This run uses the IHP SG13G2 PDK with a modified .lib file. The gates' delay, capacitance and power values were changed, so the results differ from those of the original IHP SG13G2. The other PDK files (.lef, .gds, wire RC) are unchanged.

<file path="config.mk">
export PLATFORM = ihp-sg13g2
export DESIGN_NAME = view_draw_sequencer
export DESIGN_NICKNAME = d
export VERILOG_FILES = /design/src/rtl/view_draw_sequencer.sv
export SDC_FILE = /design/constraint.sdc
export NUM_CORES = 1
export LEC_CHECK = 0
export ABC_AREA = 1
export BUFFER_PORTS_ARGS = -buffer_cell sg13g2_buf_2
export CAP_MARGIN = 15
export CORE_ASPECT_RATIO = 1.4
export CORE_MARGIN = 20
export CORE_UTILIZATION = 61
export CTS_BUF_LIST = sg13g2_buf_8
export DETAILED_ROUTE_END_ITERATION = 8
export LIB_FILES = /design/modified/sg13g2_stdcell_typ_1p20V_25C.lib
export PLACE_DENSITY = 0.95
export SYNTH_ARGS = -nofsm -noshare
export SYNTH_HDL_FRONTEND = slang
export SYNTH_SLANG_ARGS = --single-unit
</file>
<file path="constraint.sdc">
create_clock -name clk -period 1.75 [get_ports clk]
set_input_delay 0.35 -clock clk [delete_from_list [all_inputs] [get_ports clk]]
set_output_delay 0.35 -clock clk [all_outputs]
set_load 0.05 [all_outputs]
</file>
<file path="src/rtl/view_draw_sequencer.sv">
// Per-frame draw scheduler for the REPL terminal view: snapshots view state on a frame tick,
// issues ordered draw commands over valid/ready and owns the timed status-message lifetime.
// Optional footer command is enabled with DRAW_FOOTER_EN.
module view_draw_sequencer #(
    parameter int unsigned FRAME_RATE = 30,
    parameter int unsigned LINE_W     = 8,
    parameter int unsigned COL_W      = 8
) (
    input  logic              clk,
    input  logic              rst,
    input  logic              frame_tick,
    input  logic              fixed,
    input  logic [LINE_W-1:0] out_len,
    input  logic [COL_W-1:0]  in_len,
    input  logic [COL_W-1:0]  in_offset,
    input  logic [COL_W-1:0]  prompt_len,
    input  logic [COL_W-1:0]  footer_len,
    input  logic [COL_W-1:0]  win_w,
    input  logic [LINE_W-1:0] win_h,
    input  logic              msg_req,
    input  logic [3:0]        msg_time,
    input  logic              msg_clr,
    output logic              cmd_valid,
    input  logic              cmd_ready,
    output logic [2:0]        cmd_op,
    output logic [COL_W-1:0]  cmd_x,
    output logic [LINE_W-1:0] cmd_y,
    output logic [LINE_W-1:0] in_linen,
    output logic [LINE_W-1:0] out_linen,
    output logic              msg_active,
    output logic              busy,
    output logic              frame_done,
    output logic              overrun
);

    localparam int unsigned LW1  = LINE_W + 1;
    localparam int unsigned CW2  = COL_W + 2;
    localparam int unsigned FL_W = $clog2(15 * FRAME_RATE + 1);

    localparam logic [2:0] OP_MSG    = 3'd0;
    localparam logic [2:0] OP_OUTPUT = 3'd1;
    localparam logic [2:0] OP_INPUT  = 3'd2;
    localparam logic [2:0] OP_FOOTER = 3'd3;
    localparam logic [2:0] OP_CURSOR = 3'd4;

`ifdef DRAW_FOOTER_EN
    typedef enum logic [2:0] {
        S_IDLE   = 3'd0,
        S_MSG    = 3'd1,
        S_OUTPUT = 3'd2,
        S_INPUT  = 3'd3,
        S_FOOTER = 3'd4,
        S_CURSOR = 3'd5
    } state_t;
`else
    typedef enum logic [2:0] {
        S_IDLE   = 3'd0,
        S_MSG    = 3'd1,
        S_OUTPUT = 3'd2,
        S_INPUT  = 3'd3,
        S_CURSOR = 3'd5
    } state_t;
`endif

    state_t state_q, state_d;

    logic              valid_d;
    logic [2:0]        op_d;
    logic [COL_W-1:0]  x_d;
    logic [LINE_W-1:0] y_d;
    logic              done_d;
    logic              accept;
    logic              advance;

    logic [LW1-1:0]    out_len_inc;
    logic [LW1-1:0]    live_in_inc;
    logic [LINE_W-1:0] live_in;
    logic [LINE_W-1:0] live_out;
    logic [LINE_W-1:0] live_msg_y;
    logic [COL_W-1:0]  off_clamp;
    logic [CW2-1:0]    cur_sum;
    logic [COL_W-1:0]  live_cur_x;
    logic [COL_W-1:0]  snap_cur_x;
    logic [FL_W-1:0]   frames_left;

    assign accept  = (state_q == S_IDLE) && frame_tick;
    assign advance = cmd_valid && cmd_ready;

    // Positions and payloads computed from the live inputs at the accepting tick
    always_comb begin
        out_len_inc = {1'b0, out_len} + LW1'(1);
        if (fixed) begin
            live_in  = LINE_W'(1);
            live_out = LINE_W'(2);
        end else begin
            live_in  = out_len_inc[LINE_W] ? '1 : out_len_inc[LINE_W-1:0];
            live_out = LINE_W'(1);
        end
        live_in_inc = {1'b0, live_in} + LW1'(1);
        live_msg_y  = live_in_inc[LINE_W] ? '1 : live_in_inc[LINE_W-1:0];
        off_clamp   = (in_offset > in_len) ? in_len : in_offset;
        cur_sum     = CW2'(prompt_len) + CW2'(2) + CW2'(in_len - off_clamp);
        live_cur_x  = (cur_sum[CW2-1:COL_W] != '0) ? '1 : cur_sum[COL_W-1:0];
    end

`ifdef DRAW_FOOTER_EN
    logic [COL_W-1:0]  foot_half;
    logic [COL_W-1:0]  live_foot_x;
    logic [COL_W-1:0]  snap_foot_x;
    logic [LINE_W-1:0] snap_foot_y;

    always_comb begin
        foot_half = (win_w - footer_len) >> 1;
        if ((footer_len >= win_w) || (foot_half == '0)) begin
            live_foot_x = COL_W'(1);
        end else begin
            live_foot_x = foot_half;
        end
    end

    always_ff @(posedge clk) begin
        if (rst) begin
            snap_foot_x <= '0;
            snap_foot_y <= '0;
        end else if (accept) begin
            snap_foot_x <= live_foot_x;
            snap_foot_y <= win_h;
        end
    end
`else
    logic unused_footer;
    assign unused_footer = ^{footer_len, win_h};
`endif

    // Next state and next command payload
    always_comb begin
        state_d = state_q;
        valid_d = cmd_valid;
        op_d    = cmd_op;
        x_d     = cmd_x;
        y_d     = cmd_y;
        done_d  = 1'b0;
        case (state_q)
            S_IDLE: begin
                if (frame_tick) begin
                    valid_d = 1'b1;
                    x_d     = COL_W'(1);
                    if (msg_active) begin
                        state_d = S_MSG;
                        op_d    = OP_MSG;
                        y_d     = live_msg_y;
                    end else begin
                        state_d = S_OUTPUT;
                        op_d    = OP_OUTPUT;
                        y_d     = live_out;
                    end
                end
            end
            S_MSG: begin
                if (advance) begin
                    state_d = S_OUTPUT;
                    op_d    = OP_OUTPUT;
                    x_d     = COL_W'(1);
                    y_d     = out_linen;
                end
            end
            S_OUTPUT: begin
                if (advance) begin
                    state_d = S_INPUT;
                    op_d    = OP_INPUT;
                    x_d     = COL_W'(1);
                    y_d     = in_linen;
                end
            end
            S_INPUT: begin
                if (advance) begin
`ifdef DRAW_FOOTER_EN
                    state_d = S_FOOTER;
                    op_d    = OP_FOOTER;
                    x_d     = snap_foot_x;
                    y_d     = snap_foot_y;
`else
                    state_d = S_CURSOR;
                    op_d    = OP_CURSOR;
                    x_d     = snap_cur_x;
                    y_d     = in_linen;
`endif
                end
            end
`ifdef DRAW_FOOTER_EN
            S_FOOTER: begin
                if (advance) begin
                    state_d = S_CURSOR;
                    op_d    = OP_CURSOR;
                    x_d     = snap_cur_x;
                    y_d     = in_linen;
                end
            end
`endif
            S_CURSOR: begin
                if (advance) begin
                    state_d = S_IDLE;
                    valid_d = 1'b0;
                    op_d    = '0;
                    x_d     = '0;
                    y_d     = '0;
                    done_d  = 1'b1;
                end
            end
            default: begin
                state_d = S_IDLE;
                valid_d = 1'b0;
            end
        endcase
    end

    always_ff @(posedge clk) begin
        if (rst) begin
            state_q    <= S_IDLE;
            cmd_valid  <= 1'b0;
            cmd_op     <= '0;
            cmd_x      <= '0;
            cmd_y      <= '0;
            busy       <= 1'b0;
            frame_done <= 1'b0;
            overrun    <= 1'b0;
        end else begin
            state_q    <= state_d;
            cmd_valid  <= valid_d;
            cmd_op     <= op_d;
            cmd_x      <= x_d;
            cmd_y      <= y_d;
            busy       <= (state_d != S_IDLE);
            frame_done <= done_d;
            overrun    <= frame_tick && (state_q != S_IDLE);
        end
    end

    // Per-frame snapshot; line positions double as the sequence's stored rows
    always_ff @(posedge clk) begin
        if (rst) begin
            in_linen   <= LINE_W'(1);
            out_linen  <= LINE_W'(1);
            snap_cur_x <= '0;
        end else if (accept) begin
            in_linen   <= live_in;
            out_linen  <= live_out;
            snap_cur_x <= live_cur_x;
        end
    end

    // Message lifetime in frames; zero frames_left with msg_active set means persistent
    always_ff @(posedge clk) begin
        if (rst) begin
            frames_left <= '0;
            msg_active  <= 1'b0;
        end else if (msg_req) begin
            frames_left <= FL_W'(32'(msg_time) * FRAME_RATE);
            msg_active  <= 1'b1;
        end else if (msg_clr) begin
            frames_left <= '0;
            msg_active  <= 1'b0;
        end else if (frame_tick && (frames_left != '0)) begin
            frames_left <= frames_left - FL_W'(1);
            if (frames_left == FL_W'(1)) begin
                msg_active <= 1'b0;
            end
        end
    end

endmodule
</file>
<file path="ihp-sg13g2_excerpts/config.mk">
# Some lines of ihp-sg13g2/config.mk
# A value set with ?= is a default, which the design's own settings replace.
export DONT_USE_CELLS += \
sg13g2_lgcp_1 \
sg13g2_sighold \
sg13g2_slgcp_1 \
sg13g2_dfrbp_2
export IO_PLACER_V ?= Metal2
export IO_PLACER_H ?= Metal3
export CORE_MARGIN ?= 17.5
export PLACE_DENSITY ?= 0.65
export MIN_ROUTING_LAYER    ?= Metal2
export MAX_ROUTING_LAYER    ?= Metal5
</file>
<file path="ihp-sg13g2_excerpts/tech.lef">
# Some lines of ihp-sg13g2/lef/sg13g2_tech.lef
LAYER Metal1
  TYPE ROUTING ;
  DIRECTION HORIZONTAL ;
  PITCH 0.42 ;
  WIDTH 0.16 ;
END Metal1
LAYER Metal2
  TYPE ROUTING ;
  DIRECTION VERTICAL ;
  PITCH 0.48 ;
  WIDTH 0.20 ;
END Metal2
LAYER Metal3
  TYPE ROUTING ;
  DIRECTION HORIZONTAL ;
  PITCH 0.42 ;
  WIDTH 0.20 ;
END Metal3
LAYER Metal4
  TYPE ROUTING ;
  DIRECTION VERTICAL ;
  PITCH 0.48 ;
  WIDTH 0.20 ;
END Metal4
LAYER Metal5
  TYPE ROUTING ;
  DIRECTION HORIZONTAL ;
  PITCH 0.42 ;
  WIDTH 0.20 ;
END Metal5
# Some lines of ihp-sg13g2/lef/sg13g2_stdcell.lef
SITE CoreSite
  CLASS CORE ;
  SIZE 0.48 BY 3.78 ;
END CoreSite
</file>
<file path="ihp-sg13g2_excerpts/setRC.tcl">
# Some lines of ihp-sg13g2/setRC.tcl
# kohm/um and pF/um, for estimates until the routed wires are extracted.
set_layer_rc -layer Metal2 -resistance 2.53519E-03 -capacitance 1.69121E-04
set_layer_rc -layer Metal3 -resistance 1.54329E-03 -capacitance 1.82832E-04
set_layer_rc -layer Metal4 -resistance 6.31424E-04 -capacitance 1.66454E-04
set_layer_rc -layer Metal5 -resistance 6.84051E-04 -capacitance 8.57431E-05
set_wire_rc -signal -resistance 2.07259E-03 -capacitance 1.73072E-04
set_wire_rc -clock -resistance 2.48603E-03 -capacitance 1.44812E-04
</file>
<file path="ihp-sg13g2_excerpts/modified/cells.lib">
/* modified .lib (not the original values) */
/* An excerpt, not the whole library; the values are the modified ones that the flow read. Cells:
   for some kinds of gate, the type with the most total area after synthesis of run 1. Some cells of
   the worst setup path after layout of run 1 are included. Delay tables are given for some arcs of
   that path, cut to the rows and columns near its slews and loads. Further tables are examples,
   with their first few index points only. Everything else is left out. */
/* /design/modified/sg13g2_stdcell_typ_1p20V_25C.lib (modified) */
library (sg13g2_stdcell_typ_1p20V_25C) {
  delay_model : table_lookup;
  capacitive_load_unit (1,pf);
  leakage_power_unit : "1pW";
  time_unit : "1ns";
  voltage_unit : "1V";
  nom_voltage : 1.2;
  power_lut_template (POWER_7x7ds1) {
    variable_1 : input_transition_time;
    variable_2 : total_output_net_capacitance;
  }
  lu_table_template (TIMING_DELAY_7x7ds1) {
    variable_1 : input_net_transition;
    variable_2 : total_output_net_capacitance;
  }
  power_lut_template (passive_POWER_7x1ds1) {
    variable_1 : input_transition_time;
  }
  cell (sg13g2_a21oi_1) {
    area : 9.072;
    cell_leakage_power : 50.3699;
    pin (Y) {
      direction : "output";
      function : "!((A1*A2)+B1)";
      timing () {
        related_pin : "A1";
        timing_sense : negative_unate;
        timing_type : combinational;
        cell_fall (TIMING_DELAY_7x7ds1) {
          index_1 ("0.0186, 0.0966");
          index_2 ("0.001, 0.0234, 0.039");
          values ( \
            "0.0256667, 0.0872801, 0.128897", \
            "0.0446112, 0.114587, 0.156579" \
          );
        }
      }
    }
    pin (A1) {
      direction : "input";
      capacitance : 0.00286322;
      rise_capacitance : 0.00283662;
      fall_capacitance : 0.00288982;
    }
    pin (A2) {
      direction : "input";
      capacitance : 0.00289702;
      rise_capacitance : 0.00294103;
      fall_capacitance : 0.002853;
    }
    pin (B1) {
      direction : "input";
      capacitance : 0.00273438;
      rise_capacitance : 0.00280136;
      fall_capacitance : 0.0026674;
    }
  }
  cell (sg13g2_and3_1) {
    area : 12.7008;
    cell_leakage_power : 83.5973;
    pin (X) {
      direction : "output";
      function : "(A*B*C)";
      timing () {
        related_pin : "A";
        timing_sense : positive_unate;
        timing_type : combinational;
        cell_rise (TIMING_DELAY_7x7ds1) {
          index_1 ("0.0186, 0.0966");
          index_2 ("0.001, 0.0234");
          values ( \
            "0.0566373, 0.10427", \
            "0.076671, 0.124625" \
          );
        }
      }
    }
    pin (A) {
      direction : "input";
      capacitance : 0.00228215;
      rise_capacitance : 0.00227574;
      fall_capacitance : 0.00228855;
    }
    pin (B) {
      direction : "input";
      capacitance : 0.00226297;
      rise_capacitance : 0.00230088;
      fall_capacitance : 0.00222506;
    }
    pin (C) {
      direction : "input";
      capacitance : 0.00227023;
      rise_capacitance : 0.00231895;
      fall_capacitance : 0.00222151;
    }
  }
  cell (sg13g2_buf_1) {
    area : 7.2576;
    pin (X) {
      direction : "output";
      function : "A";
      timing () {
        related_pin : "A";
        timing_sense : positive_unate;
        timing_type : combinational;
        cell_rise (TIMING_DELAY_7x7ds1) {
          index_1 ("0.0186, 0.0966, 0.174");
          index_2 ("0.0234, 0.039, 0.0648");
          values ( \
            "0.110702, 0.152535, 0.221586", \
            "0.143259, 0.18516, 0.254102", \
            "0.163948, 0.205769, 0.274828" \
          );
        }
      }
    }
    pin (A) {
      direction : "input";
      capacitance : 0.00199178;
      rise_capacitance : 0.0020176;
      fall_capacitance : 0.00196596;
    }
  }
  cell (sg13g2_buf_8) {
    area : 23.5872;
    cell_leakage_power : 380.98;
    pin (X) {
      direction : "output";
      function : "A";
    }
    pin (A) {
      direction : "input";
      capacitance : 0.00753789;
      rise_capacitance : 0.00766379;
      fall_capacitance : 0.00741199;
    }
  }
  cell (sg13g2_dfrbpq_1) {
    area : 48.9888;
    cell_leakage_power : 362.466;
    pin (Q) {
      direction : "output";
      function : "IQ";
      timing () {
        related_pin : "CLK";
        timing_sense : non_unate;
        timing_type : rising_edge;
        cell_rise (TIMING_DELAY_7x7ds1) {
          index_1 ("0.0186, 0.0966");
          index_2 ("0.001, 0.0234, 0.039");
          values ( \
            "0.121923, 0.172814, 0.2066", \
            "0.151229, 0.202568, 0.236445" \
          );
        }
      }
    }
    pin (CLK) {
      direction : "input";
      capacitance : 0.00279738;
      rise_capacitance : 0.00299904;
      fall_capacitance : 0.0025621;
      internal_power () {
        rise_power (passive_POWER_7x1ds1) {
          index_1 ("0.0186, 0.0966");
          values ( \
            "0.0086165, 0.00831519" \
          );
        }
      }
    }
    pin (D) {
      direction : "input";
      capacitance : 0.00143382;
      rise_capacitance : 0.00142363;
      fall_capacitance : 0.00144402;
    }
    pin (RESET_B) {
      direction : "input";
      capacitance : 0.00513753;
      rise_capacitance : 0.00514756;
      fall_capacitance : 0.00512916;
    }
    ff (IQ,IQN) {
      clear : "RESET_B'";
      clocked_on : "CLK";
      next_state : "D";
    }
  }
  cell (sg13g2_inv_1) {
    area : 5.4432;
    cell_leakage_power : 27.7214;
    pin (Y) {
      direction : "output";
      function : "!(A)";
      internal_power () {
        related_pin : "A";
        rise_power (POWER_7x7ds1) {
          index_1 ("0.0186, 0.0966");
          index_2 ("0.001, 0.0234");
          values ( \
            "0.00104768, 0.00134725", \
            "0.00104736, 0.00118049" \
          );
        }
      }
    }
    pin (A) {
      direction : "input";
      capacitance : 0.0026954;
      rise_capacitance : 0.00274405;
      fall_capacitance : 0.00264677;
    }
  }
  cell (sg13g2_inv_4) {
    area : 10.8864;
    pin (Y) {
      direction : "output";
      function : "!(A)";
      timing () {
        related_pin : "A";
        timing_sense : negative_unate;
        timing_type : combinational;
        cell_rise (TIMING_DELAY_7x7ds1) {
          index_1 ("0.0186, 0.0966");
          index_2 ("0.001, 0.0936");
          values ( \
            "0.0086892, 0.043893", \
            "0.0161543, 0.0659485" \
          );
        }
      }
    }
    pin (A) {
      direction : "input";
      capacitance : 0.0105478;
      rise_capacitance : 0.010737;
      fall_capacitance : 0.0103586;
    }
  }
  cell (sg13g2_nand2_1) {
    area : 7.2576;
    cell_leakage_power : 32.4982;
    pin (Y) {
      direction : "output";
      function : "!(A*B)";
      internal_power () {
        related_pin : "B";
        rise_power (POWER_7x7ds1) {
          index_1 ("0.0186, 0.0966, 0.174");
          index_2 ("0.001, 0.0234");
          values ( \
            "0.00186061, 0.00200133", \
            "0.0017151, 0.00187149", \
            "0.00182606, 0.00181267" \
          );
        }
      }
    }
    pin (A) {
      direction : "input";
      capacitance : 0.00303023;
      rise_capacitance : 0.00307402;
      fall_capacitance : 0.00298643;
    }
    pin (B) {
      direction : "input";
      capacitance : 0.00312703;
      rise_capacitance : 0.00325083;
      fall_capacitance : 0.00300321;
    }
  }
  cell (sg13g2_nand2_2) {
    area : 10.8864;
    pin (Y) {
      direction : "output";
      function : "!(A*B)";
      timing () {
        related_pin : "B";
        timing_sense : negative_unate;
        timing_type : combinational;
        cell_rise (TIMING_DELAY_7x7ds1) {
          index_1 ("0.0186, 0.0966, 0.174");
          index_2 ("0.001, 0.0468, 0.078");
          values ( \
            "0.0145215, 0.0532916, 0.0789326", \
            "0.0287759, 0.0787674, 0.105191", \
            "0.0361076, 0.0991471, 0.12839" \
          );
        }
      }
    }
    pin (A) {
      direction : "input";
      capacitance : 0.0058712;
      rise_capacitance : 0.00596843;
      fall_capacitance : 0.00577398;
    }
    pin (B) {
      direction : "input";
      capacitance : 0.00599879;
      rise_capacitance : 0.00624993;
      fall_capacitance : 0.00574765;
    }
  }
  cell (sg13g2_nor2_1) {
    area : 7.2576;
    cell_leakage_power : 53.071;
    pin (Y) {
      direction : "output";
      function : "!(A+B)";
    }
    pin (A) {
      direction : "input";
      capacitance : 0.00331434;
      rise_capacitance : 0.00328328;
      fall_capacitance : 0.00334541;
    }
    pin (B) {
      direction : "input";
      capacitance : 0.00318178;
      rise_capacitance : 0.00326212;
      fall_capacitance : 0.00310142;
    }
  }
  cell (sg13g2_nor2_2) {
    area : 10.8864;
    pin (Y) {
      direction : "output";
      function : "!(A+B)";
      timing () {
        related_pin : "B";
        timing_sense : negative_unate;
        timing_type : combinational;
        cell_rise (TIMING_DELAY_7x7ds1) {
          index_1 ("0.0186, 0.0966");
          index_2 ("0.001, 0.0234");
          values ( \
            "0.0242275, 0.0774674", \
            "0.0402362, 0.103929" \
          );
        }
      }
    }
    pin (A) {
      direction : "input";
      capacitance : 0.00632562;
      rise_capacitance : 0.00627578;
      fall_capacitance : 0.00637545;
    }
    pin (B) {
      direction : "input";
      capacitance : 0.00610871;
      rise_capacitance : 0.00626872;
      fall_capacitance : 0.00594869;
    }
  }
  cell (sg13g2_o21ai_1) {
    area : 9.072;
    cell_leakage_power : 88.648;
    pin (Y) {
      direction : "output";
      function : "!((A1+A2)*B1)";
      timing () {
        related_pin : "A1";
        timing_sense : negative_unate;
        timing_type : combinational;
        cell_rise (TIMING_DELAY_7x7ds1) {
          index_1 ("0.0186, 0.0966, 0.174");
          index_2 ("0.001, 0.0234");
          values ( \
            "0.0494627, 0.165484", \
            "0.0705577, 0.189464", \
            "0.0842742, 0.209986" \
          );
        }
      }
    }
    pin (A1) {
      direction : "input";
      capacitance : 0.00236009;
      rise_capacitance : 0.00242493;
      fall_capacitance : 0.00229524;
    }
    pin (A2) {
      direction : "input";
      capacitance : 0.00233842;
      rise_capacitance : 0.00246928;
      fall_capacitance : 0.00220756;
    }
    pin (B1) {
      direction : "input";
      capacitance : 0.00224674;
      rise_capacitance : 0.00230973;
      fall_capacitance : 0.00218375;
    }
  }
  cell (sg13g2_or3_2) {
    area : 14.5152;
    cell_leakage_power : 124.381;
    pin (X) {
      direction : "output";
      function : "(A+B+C)";
      timing () {
        related_pin : "A";
        timing_sense : positive_unate;
        timing_type : combinational;
        cell_rise (TIMING_DELAY_7x7ds1) {
          index_1 ("0.0186, 0.0966, 0.174");
          index_2 ("0.001, 0.0468, 0.078");
          values ( \
            "0.0491493, 0.0977632, 0.126755", \
            "0.0780417, 0.127122, 0.15603", \
            "0.0987419, 0.149161, 0.177985" \
          );
        }
      }
    }
    pin (A) {
      direction : "input";
      capacitance : 0.00255983;
      rise_capacitance : 0.00256804;
      fall_capacitance : 0.00255162;
    }
    pin (B) {
      direction : "input";
      capacitance : 0.00249632;
      rise_capacitance : 0.00253077;
      fall_capacitance : 0.00246188;
    }
    pin (C) {
      direction : "input";
      capacitance : 0.00237274;
      rise_capacitance : 0.00247005;
      fall_capacitance : 0.00227544;
    }
  }
  cell (sg13g2_tiehi) {
    area : 7.2576;
    cell_leakage_power : 34.8397;
    pin (L_HI) {
      direction : "output";
      function : "1";
    }
  }
  cell (sg13g2_xnor2_1) {
    area : 14.5152;
    cell_leakage_power : 70.1161;
    pin (Y) {
      direction : "output";
      function : "!(A^B)";
      timing () {
        related_pin : "A";
        timing_sense : non_unate;
        timing_type : combinational;
        cell_rise (TIMING_DELAY_7x7ds1) {
          index_1 ("0.0186, 0.0966");
          index_2 ("0.001, 0.0234, 0.039");
          values ( \
            "0.0331816, 0.113713, 0.168572", \
            "0.0499821, 0.133336, 0.188416" \
          );
        }
      }
    }
    pin (A) {
      direction : "input";
      capacitance : 0.00455365;
      rise_capacitance : 0.00458053;
      fall_capacitance : 0.00452677;
    }
    pin (B) {
      direction : "input";
      capacitance : 0.00412153;
      rise_capacitance : 0.00413878;
      fall_capacitance : 0.00410428;
    }
  }
}
</file>
(results with the modified .lib)
# ---- Cells and area after synthesis of run 1, for the excerpt's cell types
# cell n area_um2
set synth_cell_usage {}
lappend synth_cell_usage {dfrbpq_1 54 2645.4}
lappend synth_cell_usage {nand2_1 116 841.9}
lappend synth_cell_usage {inv_1 91 495.3}
lappend synth_cell_usage {a21oi_1 48 435.5}
lappend synth_cell_usage {o21ai_1 48 435.5}
lappend synth_cell_usage {nand2_2 25 272.2}
lappend synth_cell_usage {xnor2_1 18 261.3}
lappend synth_cell_usage {buf_8 8 188.7}
lappend synth_cell_usage {nor2_1 16 116.1}
lappend synth_cell_usage {nor2_2 10 108.9}
lappend synth_cell_usage {buf_1 11 79.8}
lappend synth_cell_usage {or3_2 1 14.5}
lappend synth_cell_usage {and3_1 1 12.7}
lappend synth_cell_usage {inv_4 1 10.9}
lappend synth_cell_usage {tiehi 1 7.3}
lappend synth_cell_usage {{other types (19)} 115 1195.5}
lappend synth_cell_usage {total 564 7121.4}

# ---- Worst setup path after layout of run 1, arc by arc
# Loads are pin plus wire capacitance. Wire resistance can move a delay away from a plain table lookup.
dict set report layout_path_start {
  path_kind {input-to-reg}
  input_arrival_ns 0.3500
}
# cell pins edges wire_delay_in_ns input_transition_ns fanout output_load_pF cell_delay_ns
set layout_arcs {}
lappend layout_arcs {buf_2 {A to X} {fall to fall} 0.0001 0.0001 3 0.0131 0.0659}
lappend layout_arcs {xnor2_1 {A to Y} {fall to rise} 0.0001 0.0304 3 0.0120 0.0755}
lappend layout_arcs {nand2_1 {B to Y} {rise to fall} 0.0001 0.0763 1 0.0103 0.0565}
lappend layout_arcs {nor2_2 {B to Y} {fall to rise} 0.0001 0.0446 1 0.0053 0.0404}
lappend layout_arcs {a21oi_1 {A1 to Y} {rise to fall} 0.0000 0.0338 1 0.0070 0.0464}
lappend layout_arcs {nand2_2 {A to Y} {fall to rise} 0.0001 0.0394 2 0.0124 0.0256}
lappend layout_arcs {nand2_2 {A to Y} {rise to fall} 0.0001 0.0227 2 0.0165 0.0372}
lappend layout_arcs {inv_4 {A to Y} {fall to rise} 0.0001 0.0353 8 0.0316 0.0228}
lappend layout_arcs {buf_1 {A to X} {rise to rise} 0.0001 0.0214 6 0.0258 0.1182}
lappend layout_arcs {nand2b_1 {B to Y} {rise to fall} 0.0001 0.1068 2 0.0100 0.0629}
lappend layout_arcs {nand2_2 {B to Y} {fall to rise} 0.0001 0.0452 2 0.0084 0.0262}
lappend layout_arcs {nand2_1 {A to Y} {rise to fall} 0.0001 0.0203 2 0.0110 0.0428}
lappend layout_arcs {nand2_2 {A to Y} {fall to rise} 0.0001 0.0428 2 0.0071 0.0212}
lappend layout_arcs {nand2_1 {A to Y} {rise to fall} 0.0000 0.0213 2 0.0111 0.0434}
lappend layout_arcs {nand2_2 {A to Y} {fall to rise} 0.0000 0.0433 2 0.0077 0.0219}
lappend layout_arcs {nand2_1 {A to Y} {rise to fall} 0.0001 0.0205 2 0.0076 0.0345}
lappend layout_arcs {nand2_1 {A to Y} {fall to rise} 0.0001 0.0314 1 0.0082 0.0282}
lappend layout_arcs {nand2_2 {A to Y} {rise to fall} 0.0001 0.0308 5 0.0195 0.0430}
lappend layout_arcs {nand2_1 {A to Y} {fall to rise} 0.0002 0.0407 2 0.0085 0.0307}
lappend layout_arcs {nand2_1 {A to Y} {rise to fall} 0.0000 0.0321 1 0.0037 0.0270}
lappend layout_arcs {nand2_1 {A to Y} {fall to rise} 0.0000 0.0206 2 0.0120 0.0324}
lappend layout_arcs {nand2_2 {B to Y} {rise to fall} 0.0001 0.0365 2 0.0076 0.0318}
lappend layout_arcs {nand3_1 {A to Y} {fall to rise} 0.0001 0.0207 1 0.0071 0.0258}
lappend layout_arcs {nand2_2 {A to Y} {rise to fall} 0.0000 0.0311 7 0.0326 0.0604}
lappend layout_arcs {a21oi_1 {A1 to Y} {fall to rise} 0.0003 0.0630 1 0.0033 0.0492}
dict set report layout_capture {
  arrival_time_ns 1.4221
  t_required_ns 1.8177
  slack_ns 0.3956
}

(results with the modified .lib)
==> results by group, run 1 <==
Run status
  – Outcome: completed

Worst hold path
  – Start point of the worst min-delay path: cmd_x[4]$_SDFFE_PP0P_
  – Cells on Worst Hold Path: 2
  – Tightest Hold Check Type: reg2reg
  – Hold EP: cmd_x[4]$_SDFFE_PP0P_

STA
  – Total setup violations reported at the end of the flow: 0
  – Number of hold violations in the final report: 0
  – Min Hold Slack: 215 ps
  – Setup TNS: 0 ps
  – Final period util: 0.774
  – Setup clock skew after layout: 4.69 ps
  – Worst Max-Slew Pin Slew: 235 ps
  – Clock period minus worst slack: 1350 ps
  – Worst slew margin relative to its limit: 0.906
  – Pins over their fanout limit: 0
  – Slack of the critical path: 396 ps
  – Unrepaired setup endpoints after global routing: no
  – Slew Viols, Final: 0
  – Highest achievable clock rate: 738 MHz

Clock tree
  – Clock-pin transition on the worst setup and hold timing paths: 30 ps
  – Clock sink count: 54
  – Worst-skew pair later-pin latency: 160 ps
  – Number of setup buffers added after CTS: 0
  – Number of gates resized after CTS: 0
  – CTS H-Tree Depth: 3
  – Clock root buffer: sg13g2_buf_8
  – Cts bufs inserted: 9
  – Hold_buf cts: 0
  – Longest Clk Path Bufs: 2
  – Clock tree from TritonCTS: done

Synth
  – Average instance area after synthesis: 12.6 µm²
  – Number of synthesized register bits: 54
  – XOR/XNOR share of the synthesized area: 0.0387
  – Synth Instances: 564
  – Synth Warn #: 1
  – Post-synthesis share of cell area spent on and, or, nand and nor gates: 0.298
  – Complex-gate fraction of the synthesized area: 0.171
  – Largest family of logic cells by synthesized area: simple AND/OR/NAND/NOR gates
  – Post-synth cell types: 34
  – Cell area after technology mapping: 0.00712 mm²
  – Multiplexer area fraction after synthesis: 0
  – Sequential area share after synthesis: 0.371
  – Top flip-flop cell by instance count after synthesis: sg13g2_dfrbpq_1

Place
  – Dpl ws: 239 ps
  – Routability congestion estimate: 0.534
  – Input/output buffers: 76
  – Placed cell areas: 0.00806 mm²
  – Placed Instances: 694
  – Final HPWL DP: 11.3 mm

Global routing
  – Most utilized layer in the global route result: Metal2
  – Maximum number of pins on one net before global-route repair: 9
  – Metal3 demand-to-capacity share in global routing: 0.113
  – Metal4 usage in global routing: 0.00213
  – Number of antenna violations at the first check in global routing: 0
  – Overflow left after global routing: 0
  – Via count of the first global-routing pass: 3597
  – All-Layer GR Usage: 0.0858
  – Global-route wire length before repair: 22.0 mm
  – GR Metal2 Demand/Resource: 0.246

Layout
  – Footprint of the multi-input gates: 0.00361 mm²
  – Post-Layout Cell Count: 705
  – Count of nets after finishing: 772
  – Synthesis-to-layout area growth: 16.3%
  – Final instance area: 0.00828 mm²
  – Reg area: 0.00265 mm²
  – Share of the core filled with cells in the final layout: 0.732
  – Ratio of cells with drive above 1 in the final layout: 0.200
  – Fill cell instance count of the final layout: 544
  – Diode insertion count for antenna repair: 0

Floorplan
  – Overall die area: 0.0220 mm²
  – Starting density of the core: 0.629
  – Tap cells: 0
  – Std-Cell Core Area: 0.0113 mm²
  – Site row count: 33
  – Ports placed on the boundary: 107
  – Die W: 131 µm
  – Chip Height: 168 µm

Worst setup path
  – Reg-to-reg setup timing slack: 790 ps
  – Worst path arrival time: 1420 ps
  – Cell with the largest stage delay on the worst path: sg13g2_buf_1
  – Longest individual stage delay on the worst path: 120 ps
  – Critical path class: in2reg
  – Worst setup EP type: flop
  – Number of buffer and inverter stages on the critical path: 3
  – Top Family by Delay on Critical Path: simple AND/OR/NAND/NOR gates
  – Crit path max fanout: 8
  – Critical Path RT: 1820 ps
  – Crit path launch type: input pin
  – Reg-to-Reg End: in_linen[2]$_SDFFE_PP0P_
  – R2R Path Start: state_q[0]$_SDFF_PP0_
  – Length in cells of the worst reg-to-reg path: 9

Detailed routing
  – Routed len/inst: 19.2 µm
  – Number of DRC markers after the initial detailed-route iteration: 235
  – Final wirelength: 13.5 mm
  – Count of vias placed by the detailed router: 3776
  – Post-route antenna net violation count: 0
  – Detailed-route DRC error count: 0
  – Pre-Repair DR Iteration Count: 4
  – Vias per inst: 5.36

Run
  – Max-cap viol count: 0

Power
  – Post-route total power: 2.83 mW
  – Peak supply drop: 0.00486 V
  – Total power divided by cell area: 342 mW/mm²
  – Static leakage: 137 nW
==> cell families after synthesis <==
| family | count (synthesis) |
|---|---|
| DFF | 54 |
| buffers and inverters | 119 |
| xor gates and xnor gates | 19 |
| and+or+nand+nor | 248 |
| AOI/OAI and AO/OA | 122 |
| other | 2 |
==> layout make-up <==
class	count	area share
clock buffer	9	0.0256
clock inverter	2	0.00131
inverter	98	0.0664
multi-input combinational	389	0.436
sequential	54	0.319
tie	60	0.0526
timing repair buffer	93	0.0982
==> worst register-to-register path, delay by kind of cell (launching register included) <==
family	cells	stage delay, ps
buf+inv	4	430
simple gates	3	180
flops	1	170
compound gates	2	100
==> layer usage <==
layer | routed length (µm) | up-vias
Metal1 | - | 2055
Metal3 | 5060 | 121
Metal4 | 726 | 0
Metal5 | 0 | -
Metal2 | 7750 | 1600
==> sequential cells by signal, indices dropped and copies added, names as in the netlist, 2 cells and up <==
| register | flops |
|---|---|
| cmd_op | 3 |
| snap_cur_x | 8 |
| cmd_y | 8 |
| cmd_x | 8 |
| frames_left | 9 |
| state_q | 3 |
| out_linen | 2 |
| in_linen | 8 |
==> synth_stat cells, types with 10 or more instances <==
cell             number  share of area
sg13g2_a21oi_2       11          0.022
sg13g2_a21oi_1       48          0.061
sg13g2_xnor2_1       18          0.037
sg13g2_nand2_1      116           0.12
sg13g2_o21ai_1       48          0.061
sg13g2_buf_1         11          0.011
sg13g2_dfrbpq_1      54           0.37
sg13g2_nand2b_1      20          0.025
sg13g2_nand2_2       25          0.038
sg13g2_nor2_2        10          0.015
sg13g2_nor2_1        16          0.016
sg13g2_inv_1         91          0.070
sg13g2_nand3_1       43          0.055
==> how the worst max path moves through the flow <==
stage / startpoint / end / cells after the start
2_1_floorplan: in_offset[4] / snap_cur_x[5]$_SDFFE_PP0P_ / 23
4_1_cts: in_offset[1] / snap_cur_x[6]$_SDFFE_PP0P_ / 28
3_5_place_dp: in_offset[1] / snap_cur_x[6]$_SDFFE_PP0P_ / 28
3_3_place_gp: in_offset[1] / snap_cur_x[1]$_SDFFE_PP0P_ / 28
5_1_grt: in_offset[1] / snap_cur_x[2]$_SDFFE_PP0P_ / 28
6_report: in_offset[4] / snap_cur_x[6]$_SDFFE_PP0P_ / 25
==> cell usage in the layout, fill, tap and decap left out, drive strengths merged <==
cell    instances
xor2            1
nand2b         21
nand3          43
or4             1
a21o            8
or3             2
tiehi          54
a21oi          59
a221oi          3
o21ai          48
nand3b          4
nor3            1
and3            1
nand4           3
buf           102
or2             1
dfrbpq         54
nand2         141
a22oi           4
and2            1
tielo           6
nor2b           3
xnor2          18
inv           100
nor2           26
==> power breakdown <==
group          internal (mW)  switching (mW)
clock                  0.207           0.277
sequential              1.44          0.0542
combinational          0.230           0.624
total                   1.88           0.955
(Power assumes the default switching activity.)
==> inputs of run 2 (changes only) <==
- ABC_AREA: 1 -> 0
- CORE_UTILIZATION: 61 -> 52
- PLACE_DENSITY: 0.95 -> 0.89
- clock period: 1.75 -> 1.2 ns (I/O delays scaled with it)
(results with the modified .lib)
==> run 2 against run 1 <==
  * The flow now finishes with violations (setup timing)
  * Sequential share of layout area fell by 3.9 points
  * Via count is 21% higher
  * Non-clock buffer count grew 104
  * Worst setup slack got worse by 520 ps
  * Synthesized cell count decreased by 2.0%
  * Design area up 14%
  * Flip-flop and latch count did not move
  * Sequential power grew 39%
  * Die area is 17% higher
  * Global-route usage up 0.24 points
  * Core utilization decreased by 4.3 points
  * Largest cell class unchanged
==> results by group, run 2 <==
Layout
  – Synthesis-to-layout area growth: 26.1%
  – Register bank with the most flops: frames_left
  – Ratio of cells with drive above 1 in the final layout: 0.150 (-0.0503)
  – Fill cell instance count of the final layout: 685 (+26%)
  – Post-Layout Cell Count: 768 (+8.9%)
  – Leading cell types in the layout, fill and taps excluded: sg13g2_buf_1, sg13g2_buf_2, sg13g2_a21oi_1, sg13g2_dfrbpq_1, sg13g2_tiehi
  – Diode insertion count for antenna repair: 0 (unchanged)
  – Count of nets after finishing: 835 (+8.2%)
  – Commonest non-fill, non-tap cell in the layout: sg13g2_buf_1
  – Number of flip-flops under the largest register name: 9 (unchanged)

Run
  – Max-cap viol count: 0 (unchanged)

Synth
  – Area contributors post-synth: sg13g2_dfrbpq_1, sg13g2_a21oi_1, sg13g2_o21ai_1
  – Sequential area share after synthesis: 0.353 (-0.0181)
  – Post-synth cell types: 35 (+2.9%)
  – Area share of the largest cell type after synthesis: 0.353 (-0.0181)
  – Synth Warn #: 1 (unchanged)
  – Average instance area after synthesis: 13.5 µm² (+7.2%)
  – Leading area contributor after synthesis: sg13g2_dfrbpq_1
  – Count leader, synth: sg13g2_a21oi_1
  – Cell area after technology mapping: 0.00749 mm² (+5.1%)
  – Number of synthesized register bits: 54 (unchanged)
  – Top flip-flop cell by instance count after synthesis: sg13g2_dfrbpq_1
  – Top cells by count, synth: sg13g2_a21oi_1, sg13g2_dfrbpq_1, sg13g2_nand2_1
  – Synth Instances: 553 (-2.0%)

Global routing
  – Overflow left after global routing: 0 (unchanged)
  – All-Layer GR Usage: 0.0881 (+0.00237)
  – Via count of the first global-routing pass: 4205 (+17%)
  – Maximum number of pins on one net before global-route repair: 9 (unchanged)
  – Global-route wire length before repair: 26.1 mm (+19%)
  – Number of antenna violations at the first check in global routing: 0 (unchanged)

Place
  – Final HPWL DP: 13.6 mm (+20%)
  – Routability congestion estimate: 0.534 (about the same)
  – Input/output buffers: 76 (unchanged)
  – Placed Instances: 749 (+7.9%)

STA
  – Pins over their fanout limit: 0 (unchanged)
  – Final period util: 1.11
  – Clock period minus worst slack: 1330 ps
  – Worst Max-Slew Pin Slew: 204 ps (-30.8 ps)
  – Number of hold violations in the final report: 0 (unchanged)
  – Worst slew margin relative to its limit: 0.919 (+0.0123)
  – Total setup violations reported at the end of the flow: 8 (+8)
  – Setup clock skew after layout: 4.03 ps (-0.659 ps)
  – Unrepaired setup endpoints after global routing: yes
  – Slew Viols, Final: 0 (unchanged)
  – Highest achievable clock rate: 753 MHz
  – Min Hold Slack: 196 ps (-18.8 ps)
  – Slack of the critical path: -129 ps (-524 ps)

Detailed routing
  – Detailed-route DRC error count: 0 (unchanged)
  – Post-route antenna net violation count: 0 (unchanged)
  – Metal2 layer wirelength in the final routing: 9.68 mm (+25%)
  – Routed len/inst: 22.0 µm (+15%)
  – Top layer in use: Metal5
  – Vias per inst: 5.94 (+11%)
  – Detail Route Metal4 WL: 1.19 mm (+64%)
  – Count of vias placed by the detailed router: 4563 (+21%)
  – Number of DRC markers after the initial detailed-route iteration: 346 (+47%)
  – Wire length on Metal3: 5.99 mm (+19%)
  – Pre-Repair DR Iteration Count: 5 (+1)
  – Final wirelength: 16.9 mm (+25%)

Floorplan
  – Ports placed on the boundary: 107 (unchanged)
  – Chip Height: 182 µm (+8.4%)
  – Std-Cell Core Area: 0.0137 mm² (+21%)
  – Die W: 141 µm (+7.7%)
  – Tap cells: 0 (unchanged)
  – Overall die area: 0.0257 mm² (+17%)
  – Site row count: 36 (+9.1%)
  – Starting density of the core: 0.546 (-0.0834)

Worst setup path
  – Crit path launch type: input pin
  – Critical Path RT: 1280 ps (-540 ps)
  – Worst setup EP type: flop
  – Crit path max fanout: 6 (-2)
  – Length in cells of the worst reg-to-reg path: 8 (-1)
  – Crit. Startpoint: in_offset[2]
  – R2R Path Start: frames_left[0]$_SDFFE_PP0P_
  – Critical path class: in2reg
  – Worst path arrival time: 1400 ps (-20 ps)

Clock tree
  – Worst-skew pair later-pin latency: 160 ps (about the same)
  – Clock-pin transition on the worst setup and hold timing paths: 30 ps (about the same)
  – Clock root buffer: sg13g2_buf_8
  – Clock tree from TritonCTS: done
  – CTS H-Tree Depth: 3 (unchanged)
  – Cts bufs inserted: 9 (unchanged)
  – Clock sink count: 54 (unchanged)
  – Longest Clk Path Bufs: 2 (unchanged)

Worst hold path
  – Cells on Worst Hold Path: 2 (unchanged)
  – Start point of the worst min-delay path: msg_clr
  – Tightest Hold Check Type: in2reg

Power
  – Total power divided by cell area: 407 mW/mm² (+19%)
  – Peak supply drop: 0.00624 V (+28%)
  – Static leakage: 188 nW (+37%)

Run status
  – Violated checks: setup timing
  – Outcome: finished, violations left
-- run 2: path summary, 6_finish.rpt --
kind                                       to  slack, ps
setup / recovery   snap_cur_x[7]$_SDFFE_PP0P_       -130
hold / removal    frames_left[0]$_SDFFE_PP0P_        200
setup reg to reg  frames_left[3]$_SDFFE_PP0P_        200
hold reg to reg    snap_cur_x[0]$_SDFFE_PP0P_        210
-- run 2: power breakdown --
group / internal [mW] / switching [mW]
clock network: 0.302 / 0.403
logic: 0.337 / 0.705
registers: 2.03 / 0.0631
total: 2.67 / 1.17
-- run 2: metrics by stage --
| step | worst slack, ps | TNS (ps) | power [mW] | area (µm²) | util |
|---|---|---|---|---|---|
| after global routing | -195 | -1490 | 4.03 | 9440 | 0.688 |
| after detailed placement | -300 | -2190 | 3.09 | 8960 | 0.653 |
| final | -129 | -921 | 3.84 | 9440 | 0.688 |
| after CTS | -80.1 | -519 | 3.83 | 9350 | 0.681 |
| after floorplan | -145 | -1020 | 2.80 | 7940 | - |
| after global placement | -238 | -1650 | 3.04 | 8960 | 0.653 |
-- run 2: critical path, cell delays in order --
cell and delay (ps):
sg13g2_buf_16 60, sg13g2_nor2b_2 70, sg13g2_buf_2 70, sg13g2_nor2_2 40, sg13g2_nand3b_1 90, sg13g2_a21oi_2 110, sg13g2_nor3_2 40, sg13g2_or4_1 140
sg13g2_mux2_1 120, sg13g2_xor2_1 110, sg13g2_o21ai_1 70, sg13g2_a21o_1 80, sg13g2_buf_2 70, sg13g2_nor3_2 70, sg13g2_nor2_1 30
-- run 2: what timing repair did --
item	4_1_cts	5_1_grt
setup endpoints to repair	8	8
gates resized for setup	17	10
pin swaps	16	7
setup buffers	6	4
hold buffers	0	0
-- run 2: cells by family after synthesis --
group / share of synthesized area
compound gates: 0.215
xor+xnor: 0.0659
buf+inv: 0.0800
flops: 0.353
mux: 0.0145
other cells: 0.00194
simple gates: 0.269
-- run 2: routing by layer --
layer / vias to the layer above / track usage
Metal1: 2334 / -
Metal2: 2024 / 0.259
Metal3: 201 / 0.108
Metal4: 4 / 0.00304
Metal5: - / 0
-- run 2: area by class of cell --
| class | instances | area (µm²) | share of cell area |
|---|---|---|---|
| sequential | 54 | 2650 | 0.280 |
| inverter | 24 | 131 | 0.0138 |
| timing repair buffer | 197 | 1700 | 0.180 |
| multi-input combinational | 422 | 4310 | 0.456 |
| tie | 60 | 435 | 0.0461 |
| clock inverter | 2 | 10.9 | 0.00115 |
| clock buffer | 9 | 212 | 0.0225 |
==> inputs of run 3 (changes only) <==
- CORE_MARGIN: 20 -> default
- SKIP_LAST_GASP: default -> 1
(results with the modified .lib)
==> run 3 against run 2 <==
  * The flow still finishes with violations (setup timing)
  * Global-route usage rose by 0.39 points
  * Sequential power barely moved
  * Register-to-register slack barely moved
  * Critical path depth fell by 2
  * Critical endpoint is now snap_cur_x[0]$_SDFFE_PP0P_
==> results by group, run 3 (synthesis results as in run 2) <==
Power
  – Peak supply drop: 0.00468 V (-25%)
  – Switching Share: 0.304 (-0.00142)
  – Total power divided by cell area: 406 mW/mm² (-0.13%)
  – Power share of the sequential group: 0.546 (about the same)
  – Net switching component of the power: 1.16 mW (-0.85%)
  – Design internal power: 2.66 mW (-0.18%)
  – Static leakage: 202 nW (+7.4%)
  – Comb power frac: 0.270 (about the same)
  – Power share of the clock group: 0.184 (about the same)

Worst hold path
  – Tightest Hold Check Type: in2reg

STA
  – Worst slew margin relative to its limit: 0.903 (-0.0158)
  – Final period util: 1.10 (-0.0104)
  – Slack of the critical path: -116 ps (+12.4 ps)
  – Number of hold violations in the final report: 0 (unchanged)
  – Clock period minus worst slack: 1320 ps (-12.4 ps)
  – Setup clock skew after layout: 2.81 ps (-1.22 ps)
  – Worst Max-Slew Pin Slew: 244 ps (+39.7 ps)
  – Unrepaired setup endpoints after global routing: yes
  – Total setup violations reported at the end of the flow: 8 (unchanged)
  – Slew Viols, Final: 0 (unchanged)
  – Highest achievable clock rate: 760 MHz (+0.95%)
  – Pins over their fanout limit: 0 (unchanged)

Clock tree
  – Clock sink count: 54 (unchanged)
  – CTS H-Tree Depth: 3 (unchanged)
  – Hold_buf cts: 0 (unchanged)
  – Clock-pin transition on the worst setup and hold timing paths: 30 ps (about the same)
  – Worst-skew pair later-pin latency: 160 ps (about the same)
  – Longest Clk Path Bufs: 2 (unchanged)
  – Clock tree from TritonCTS: done
  – Cts bufs inserted: 9 (unchanged)
  – Clock root buffer: sg13g2_buf_8

Global routing
  – Overflow left after global routing: 0 (unchanged)
  – Maximum number of pins on one net before global-route repair: 9 (unchanged)
  – Number of antenna violations at the first check in global routing: 0 (unchanged)
  – All-Layer GR Usage: 0.0920 (+0.00386)
  – Via count of the first global-routing pass: 4217 (+0.29%)
  – Global-route wire length before repair: 26.0 mm (-0.50%)

Worst setup path
  – Worst path arrival time: 1380 ps (-20 ps)
  – Cell with the largest stage delay on the worst path: sg13g2_nor4_1
  – Longest individual stage delay on the worst path: 170 ps (+30 ps)
  – Critical path class: in2reg
  – Crit path max fanout: 7 (+1)
  – Number of buffer and inverter stages on the critical path: 1 (-2)
  – Dominant cell type by count on the critical path: sg13g2_o21ai_1
  – Crit path launch type: input pin
  – Critical Path RT: 1260 ps (-20 ps)
  – Worst setup EP type: flop
  – Cell Chain, Critical Path: buf_2 -> xor2_1 -> nor4_1 -> o21ai_1 -> and2_1 -> a21o_2 -> o21ai_1 -> nand4_1 -> a221oi_1 -> nor4_2 -> o21ai_1 -> a21oi_2 -> a221oi_1
  – Top Family by Delay on Critical Path: compound AO/OA/AOI/OAI gates

Floorplan
  – Tap cells: 0 (unchanged)
  – Overall die area: 0.0241 mm² (-6.2%)
  – Die W: 136 µm (-3.5%)
  – Std-Cell Core Area: 0.0141 mm² (+2.8%)
  – Site row count: 37 (+2.8%)
  – Starting density of the core: 0.531 (-0.0148)
  – Chip Height: 177 µm (-2.7%)
  – Ports placed on the boundary: 107 (unchanged)

Detailed routing
  – Final wirelength: 16.3 mm (-3.5%)
  – Detailed-route DRC error count: 0 (unchanged)
  – Pre-Repair DR Iteration Count: 4 (-1)
  – Post-route antenna net violation count: 0 (unchanged)
  – Routed len/inst: 21.3 µm (-3.0%)
  – Count of vias placed by the detailed router: 4500 (-1.4%)
  – Vias per inst: 5.89 (-0.86%)
  – Number of DRC markers after the initial detailed-route iteration: 377 (+9.0%)

Layout
  – Commonest non-fill, non-tap cell in the layout: sg13g2_buf_1
  – Leading cell types in the layout, fill and taps excluded: sg13g2_buf_1, sg13g2_buf_2, sg13g2_dfrbpq_1, sg13g2_tiehi, sg13g2_nand2_1
  – Count of nets after finishing: 831 (-0.48%)
  – Number of flip-flops under the largest register name: 9 (unchanged)
  – Register bank with the most flops: frames_left
  – Diode insertion count for antenna repair: 0 (unchanged)
  – Share of the core filled with cells in the final layout: 0.668 (-0.0203)
  – Synthesis-to-layout area growth: 25.8%
  – Ratio of cells with drive above 1 in the final layout: 0.145 (-0.00445)

Run status
  – Outcome: finished, violations left
  – Violated checks: setup timing

Place
  – Final HPWL DP: 13.4 mm (-1.7%)
  – Dpl ws: -301 ps (-0.758 ps)
  – Input/output buffers: 76 (unchanged)
  – Routability congestion estimate: 0.517 (-3.3%)

Run
  – Max-cap viol count: 0 (unchanged)
==> run 3: cell types whose count changed in the layout (fill, tap and decap cells not counted), sizes merged <==
| cell | previous run | this run |
|---|---|---|
| buf | 206 | 202 |
==> run 3: power by group through the flow <==
stage	combinational [mW]	clock, mW	sequential, mW
2_1_floorplan	0.605	0	2.20
3_3_place_gp	0.938	0	2.10
3_5_place_dp	0.976	0	2.10
4_1_cts	1.01	0.720	2.09
5_1_grt	1.15	0.783	2.10
6_report	1.03	0.704	2.09
==> run 3: layer usage <==
layer | global-route usage | vias up | wire length (µm)
Metal5 | 0 | - | 0
Metal3 | 0.112 | 198 | 5870
Metal4 | 0.00263 | 0 | 1010
Metal1 | - | 2326 | -
Metal2 | 0.269 | 1976 | 9420
==> run 3: worst paths after layout <==
kind / cells after the start / end / slack, ps / from
max: 13 / snap_cur_x[0]$_SDFFE_PP0P_ / -120 / in_len[3]
min: 2 / frames_left[0]$_SDFFE_PP0P_ / 200 / msg_clr
max reg2reg: 8 / frames_left[3]$_SDFFE_PP0P_ / 190 / frames_left[0]$_SDFFE_PP0P_
min reg2reg: 2 / cmd_op[1]$_SDFFE_PP0P_ / 210 / cmd_op[1]$_SDFFE_PP0P_
==> run 3: through the flow <==
stage	cells	setup TNS, ps	hold slack (ps)	cell area [µm²]	total power [mW]
3_5_place_dp	749	-2220	204	8960	3.08
3_3_place_gp	749	-1560	203	8960	3.04
2_1_floorplan	611	-1020	196	7940	2.80
6_report	764	-708	200	9420	3.83
5_1_grt	764	-1440	192	9420	4.03
4_1_cts	763	-525	188	9370	3.82
==> run 3: final cells by class <==
type	count	area, µm²
Sequential cell	54	2650
Timing Repair Buffer	193	1680
Tie cell	60	435
Inverter	24	132
Multi-Input combinational cell	422	4300
Clock buffer	9	212
Clock inverter	2	10.9
Fill cell	736	4680
==> run 3: timing repair <==
item	in CTS	in global routing
pin swaps	19	2
gates resized for setup	20	8
setup endpoints to repair	8	8
setup buffers	3	1
